### src/rtl/chacha_pkg.sv
// Shared ChaCha20 types, sigma constants and helpers for the block finalize stage.
package chacha_pkg;

  typedef logic [31:0] word_t;
  typedef word_t [3:0][3:0] matrix_t;

  typedef enum logic {
    FIN_IDLE,
    FIN_STREAM
  } fin_state_e;

  localparam word_t CHACHA_CONST0 = 32'h61707865;
  localparam word_t CHACHA_CONST1 = 32'h3320646e;
  localparam word_t CHACHA_CONST2 = 32'h79622d32;
  localparam word_t CHACHA_CONST3 = 32'h6b206574;

  // Matrices are packed high-first, so RFC word 0 sits at [3][3].
  function automatic word_t word_at(matrix_t m, int w);
    logic [1:0] r;
    logic [1:0] c;
    r = 2'(3 - (w >>> 2));
    c = 2'(3 - (w & 3));
    return m[r][c];
  endfunction

  function automatic word_t keep_mask(logic [3:0] keep);
    word_t m;
    for (int i = 0; i < 4; i++) m[8*i +: 8] = {8{keep[i]}};
    return m;
  endfunction

endpackage

### src/rtl/chacha_ct_skid.sv
// One-deep registered ciphertext output slice with full-throughput valid/ready.
module chacha_ct_skid
  import chacha_pkg::*;
(
  input  logic        clk,
  input  logic        rst,
  input  logic        load,
  input  logic [31:0] in_data,
  input  logic [3:0]  in_keep,
  input  logic        in_last,
  output logic        in_ready,
  output logic [31:0] ct_data,
  output logic [3:0]  ct_keep,
  output logic        ct_last,
  output logic        ct_valid,
  input  logic        ct_ready
);

  // A new word may replace the held one in the same cycle it is consumed.
  assign in_ready = !ct_valid || ct_ready;

  always_ff @(posedge clk) begin
    if (rst) begin
      ct_data  <= '0;
      ct_keep  <= '0;
      ct_last  <= 1'b0;
      ct_valid <= 1'b0;
    end else if (load) begin
      ct_data  <= in_data;
      ct_keep  <= in_keep;
      ct_last  <= in_last;
      ct_valid <= 1'b1;
    end else if (ct_ready) begin
      ct_valid <= 1'b0;
    end
  end

endmodule

### src/rtl/chacha_block_finalize.sv
// ChaCha20 feed-forward addition, keystream buffer and plaintext XOR streamer.
module chacha_block_finalize
  import chacha_pkg::*;
#(
  parameter int NUM_WORDS = 16,
  parameter int WIDX_W    = 4
)
(
  input  logic        clk,
  input  logic        rst,
  input  logic        blockready,
  input  matrix_t     round_matrix,
  input  matrix_t     init_matrix,
  input  logic [31:0] pt_data,
  input  logic [3:0]  pt_keep,
  input  logic        pt_last,
  input  logic        pt_valid,
  output logic        pt_ready,
  output logic [31:0] ct_data,
  output logic [3:0]  ct_keep,
  output logic        ct_last,
  output logic        ct_valid,
  input  logic        ct_ready,
  output logic        next_block_req,
  output logic        overrun
);

  fin_state_e state_q, state_d;
  logic [WIDX_W-1:0] idx_q;
  word_t [NUM_WORDS-1:0] ks_sum;
  word_t [NUM_WORDS-1:0] ks_q;
  logic  skid_ready;
  logic  accept;
  logic  block_end;
  word_t ct_word;

  for (genvar w = 0; w < NUM_WORDS; w++) begin : g_ff
    assign ks_sum[w] = word_at(round_matrix, w) + word_at(init_matrix, w);
  end

  assign pt_ready  = (state_q == FIN_STREAM) && skid_ready;
  assign accept    = pt_valid && pt_ready;
  assign block_end = accept && (pt_last || (idx_q == WIDX_W'(NUM_WORDS - 1)));
  assign ct_word   = (pt_data ^ ks_q[idx_q]) & keep_mask(pt_keep);

  always_comb begin
    state_d = state_q;
    case (state_q)
      FIN_IDLE:   if (blockready) state_d = FIN_STREAM;
      FIN_STREAM: if (block_end)  state_d = FIN_IDLE;
      default:    state_d = FIN_IDLE;
    endcase
  end

  always_ff @(posedge clk) begin
    if (rst) begin
      state_q        <= FIN_IDLE;
      idx_q          <= '0;
      next_block_req <= 1'b0;
      overrun        <= 1'b0;
    end else begin
      state_q        <= state_d;
      next_block_req <= block_end;
      // The buffer is still in use until the FSM is back in IDLE.
      if (blockready && (state_q != FIN_IDLE)) overrun <= 1'b1;
      if (state_q == FIN_IDLE)
        idx_q <= '0;
      else if (accept)
        idx_q <= block_end ? '0 : idx_q + 1'b1;
    end
  end

  always_ff @(posedge clk) begin
    if ((state_q == FIN_IDLE) && blockready) ks_q <= ks_sum;
  end

  chacha_ct_skid u_skid (
    .clk      (clk),
    .rst      (rst),
    .load     (accept),
    .in_data  (ct_word),
    .in_keep  (pt_keep),
    .in_last  (pt_last),
    .in_ready (skid_ready),
    .ct_data  (ct_data),
    .ct_keep  (ct_keep),
    .ct_last  (ct_last),
    .ct_valid (ct_valid),
    .ct_ready (ct_ready)
  );

endmodule

### config.mk
export PLATFORM = asap7
export DESIGN_NAME = chacha_block_finalize
export DESIGN_NICKNAME = d
export VERILOG_FILES = /design/src/rtl/chacha_pkg.sv /design/src/rtl/chacha_ct_skid.sv /design/src/rtl/chacha_block_finalize.sv
export SDC_FILE = /design/constraint.sdc
export NUM_CORES = 2
export LEC_CHECK = 0
export BUFFER_PORTS_ARGS = -buffer_cell BUFx2_ASAP7_75t_R
export CORE_ASPECT_RATIO = 1.5
export CORE_UTILIZATION = 50
export CORNER = WC
export DETAILED_ROUTE_END_ITERATION = 10
export GPL_ROUTABILITY_DRIVEN = 0
export MAX_ROUTING_LAYER = M5
export PLACE_DENSITY_LB_ADDON = 0.2
export SLEW_MARGIN = 20
export SYNTH_ARGS = -nofsm -noshare
export SYNTH_HDL_FRONTEND = slang
export SYNTH_SLANG_ARGS = --single-unit
### constraint.sdc
# times in ps, capacitances in fF
create_clock -name clk -period 720 [get_ports clk]
set_clock_uncertainty 20 [all_clocks]
set_input_delay 36 -clock clk [delete_from_list [all_inputs] [get_ports clk]]
set_output_delay 36 -clock clk [all_outputs]
set_load 2 [all_outputs]
==> flow_metrics.env <==
export IMPL_status="finished, final reports clean"
export IMPL_hold_viol_final=0
export IMPL_insertion_delay_ps=128
export IMPL_ys_ff_latch=557
export IMPL_path_buf_inv=3
export IMPL_yosys_cell_types_count=44
export IMPL_start_util_pct=50.2
export IMPL_synth_adder_area_share_pct=6.03
export IMPL_worst_path_largest_cell_delay_ps=144
export IMPL_critical_path_peak_fanout=50
export IMPL_fmax_mhz=1520
export IMPL_top_layer_used="M5"
export IMPL_slowest_stage="DFFHQNx3"
export IMPL_synth_area_sq_um=882
export IMPL_cp_arrival_ps=740
export IMPL_drive_above_1_share_pct=60.9
export IMPL_worstMarginPinSlew_ps=259
export IMPL_hpwl_mm=25.1
export IMPL_cap_violations=0
export IMPL_first_global_vias=67000
export IMPL_io_pins=1107
export IMPL_synth_comb_area_leader="compound AO/OA/AOI/OAI gates"
export IMPL_dieArea_sq_mm=0.00194
export IMPL_core_sq_mm=0.00176
export IMPL_worstHoldPathType="in2reg"
export IMPL_synth_compound_area_share_pct=28.6
export IMPL_core_rowCount=190
export IMPL_period_share_pct=91.6
export IMPL_root_buffer="BUFx16f"
export IMPL_finalNetCount=9679
export IMPL_cpLargestDelayFamily="compound AO/OA/AOI/OAI gates"
export IMPL_min_period_ps=659
export IMPL_drtIter0Drc=1918
export IMPL_vias_per_cell=8.27
export IMPL_ant_nets=0
export IMPL_cp_common_cell="AO21x1"
export IMPL_grt_overflow_total=0
export IMPL_cp_start_kind="flop"
export IMPL_end_kind="flop"
export IMPL_vias=75300
export IMPL_final_cell_area_sq_mm=0.00101
export IMPL_grt_setup_unrepaired="false"
export IMPL_max_slew_margin_pct=19.1
export IMPL_crit_chain="INVx4, BUFx6f, AO21x1, AO21x1, OAI22x1, OAI21x1, XNOR2x1, AO21x1, BUFx2, OA211x2"
export IMPL_wl_m2_mm=9.91
export IMPL_clk_pin_slew_ps=28
export IMPL_cts_num_sinks=557
export IMPL_area_delta_synth_final_pct=14.3
export IMPL_multiInputGateArea_sq_um=687
export IMPL_synth_simple_area_share_pct=25.2
export IMPL_rr_worst_depth=10
export IMPL_synth_xor_xnor_area_share_pct=18.1
export IMPL_postCtsSetupBuffers=0
export IMPL_crit_type="reg2reg"
export IMPL_crit_cells=10
export IMPL_seq_area_frac_synth_pct=18.4
export IMPL_fillers=9686
export IMPL_dieWidth_microns=36.3
export IMPL_ys_warnings_count=1
export IMPL_drc=0
export IMPL_syn_inst=7296
export IMPL_cts_tree="built"
export IMPL_ir_worst_vdd_v=0.00243
export IMPL_hold_depth=4
export IMPL_m4_length_mm=3.71
export IMPL_fin_tns_setup_ps=0
export IMPL_clock_tree_buffer_depth=3
export IMPL_grt_pass1_wl_mm=40.7
export IMPL_regArea_sq_um=163
export IMPL_synth_flop_cell="DFFHQNx1"
export IMPL_async_flop_share_pct=0
export IMPL_die_h_microns=53.4
export IMPL_p_per_area_mw_per_mm2=3560
export IMPL_antennaDiodeCount=0
export IMPL_p_leak_nw=11700
export IMPL_setup_viol=0
export IMPL_grt_max_degree=97
export IMPL_grtUsageTotal_pct=22.3
export IMPL_wire_per_inst_microns=3.20
export IMPL_drt_wl_total_mm=29.1
export IMPL_portBuffers=1106
export IMPL_timing_final_max_slew_violations=0
export IMPL_synth_nets=8378
export IMPL_placed_area_sq_um=962
export IMPL_syn_avg_cell_area_sq_um=0.121
export IMPL_wl_m3_mm=14.4
export IMPL_htreeDepth=1
export IMPL_first_pass_iters=4
export IMPL_required_ps=801
export IMPL_cts_buffers=31
-- layout make-up --
class                      instances  area share (%)
tap                              476            1.38
multi-input combinational       6226            68.2
clock buffer                      42            1.47
inverter                         236            1.04
clock inverter                    16           0.297
timing repair buffer            1545            11.4
sequential                       557            16.1
-- cell usage after synthesis (21+ instances only) --
| master | n | area share, % |
|---|---|---|
| DFFHQNx1 | 557 | 18 |
| INVx1 | 235 | 1.2 |
| BUFx2 | 232 | 1.9 |
| OAI21x1 | 36 | 0.48 |
| AOI21x1 | 118 | 1.6 |
| AO31x2 | 21 | 0.56 |
| NAND2x1 | 604 | 6.0 |
| XOR2x2 | 774 | 14 |
| BUFx3 | 36 | 0.36 |
| AO21x1 | 957 | 9.5 |
| XNOR2x2 | 213 | 3.9 |
| OA211x2 | 351 | 4.6 |
| OA21x2 | 540 | 6.3 |
| AND2x2 | 1122 | 11 |
| OR2x2 | 185 | 1.8 |
| AO221x1 | 149 | 2.5 |
| AO211x2 | 28 | 0.74 |
| NOR2x1 | 88 | 0.87 |
| AO32x1 | 31 | 0.41 |
| AOI211x1 | 21 | 0.42 |
| OR3x1 | 94 | 0.93 |
| OAI22x1 | 37 | 0.61 |
| MAJx2 | 380 | 5.7 |
| AND4x1 | 116 | 1.3 |
| AND3x1 | 235 | 2.3 |
-- state kept, by name, indices dropped and copies added (netlist names) --
signal / cells
u_skid.ct_valid: 1
ks_q: 512
idx_q: 4
u_skid.ct_data: 32
overrun: 1
state_q: 1
u_skid.ct_keep: 4
next_block_req: 1
u_skid.ct_last: 1
-- cells in the final DEF, fill, tap and decap left out, types with 16 or more instances in the layout --
master / synthesis / final
OR3x1: 94 / 94
XOR2x2: 774 / 774
MAJx2: 380 / 380
BUFx2: 232 / 1500
AND4x1: 116 / 116
BUFx3: 36 / 17
AND3x1: 235 / 235
BUFx24: 0 / 29
AO32x1: 31 / 31
AOI211x1: 21 / 21
XNOR2x2: 213 / 213
NOR2x1: 88 / 88
OR2x2: 185 / 185
OA21x2: 540 / 540
AOI221x1: 20 / 20
AO211x2: 28 / 28
DFFHQNx1: 557 / 552
INVx1: 235 / 232
AO31x2: 21 / 21
AOI21x1: 118 / 118
AO221x1: 149 / 149
AND2x2: 1122 / 1122
OAI21x1: 36 / 36
NAND2x1: 604 / 603
BUFx6f: 9 / 22
OA22x2: 16 / 16
AO21x1: 957 / 957
OAI22x1: 37 / 37
FAx1: 16 / 16
OR4x1: 20 / 20
OA211x2: 351 / 351
-- power breakdown --
group,switching (mW),internal (mW)
Sequential,0.201,1.03
Clock,0.275,0.374
Combinational,0.736,0.963
Total,1.21,2.37
-- logic make-up (layout without fill, tap and decap cells) --
kind of cell               count (synthesis)  in the layout
buffers and inverters                    513           1839
xor gates and xnor gates                 995            995
AOI/OAI and AO/OA                       2337           2337
DFF                                      557            557
and+or+nand+nor                         2498           2498
adders and majority gates                396            396
-- tightest hold or removal path, stage by stage --
cell and delay, ps:
BUFx2 23, XOR2x2 38, XOR2x2 43, OA21x2 35
-- path summary, 6_finish.rpt --
path,startpoint,to,slack (ps)
min,round_matrix[84],ks_q[436],6
max reg2reg,idx_q[0],u_skid.ct_data[5],61
max,idx_q[0],u_skid.ct_data[5],61
min reg2reg,ks_q[33],ks_q[33],59
-- per-stage QoR --
step	power (mW)	setup slack, ps	cells	hold WS [ps]	utilization, %
2_1_floorplan	2.48	187	7296	11.2	-
6_report	3.59	60.8	9098	6.39	57.4
5_1_grt	3.66	59.2	9098	1.99	57.4
3_3_place_gp	2.89	112	8673	52.3	54.8
3_5_place_dp	2.89	105	8673	53.1	54.8
4_1_cts	3.56	85.4	9096	0.106	57.3
-- per-layer routing --
metal / GRT usage (%) / vias up
M1: - / 28200
M2: 37.1 / 40900
M3: 36.5 / 5403
M4: 5.37 / 721
M5: 3.84 / 0
M6: - / 0
M7: - / -
-- timing repair --
action | 4_1_cts | 5_1_grt
endpoints found under the hold margin | 220 | 0
hold buffers | 365 | 0
gates resized for setup | 0 | 0
(Power assumes the default switching activity.)
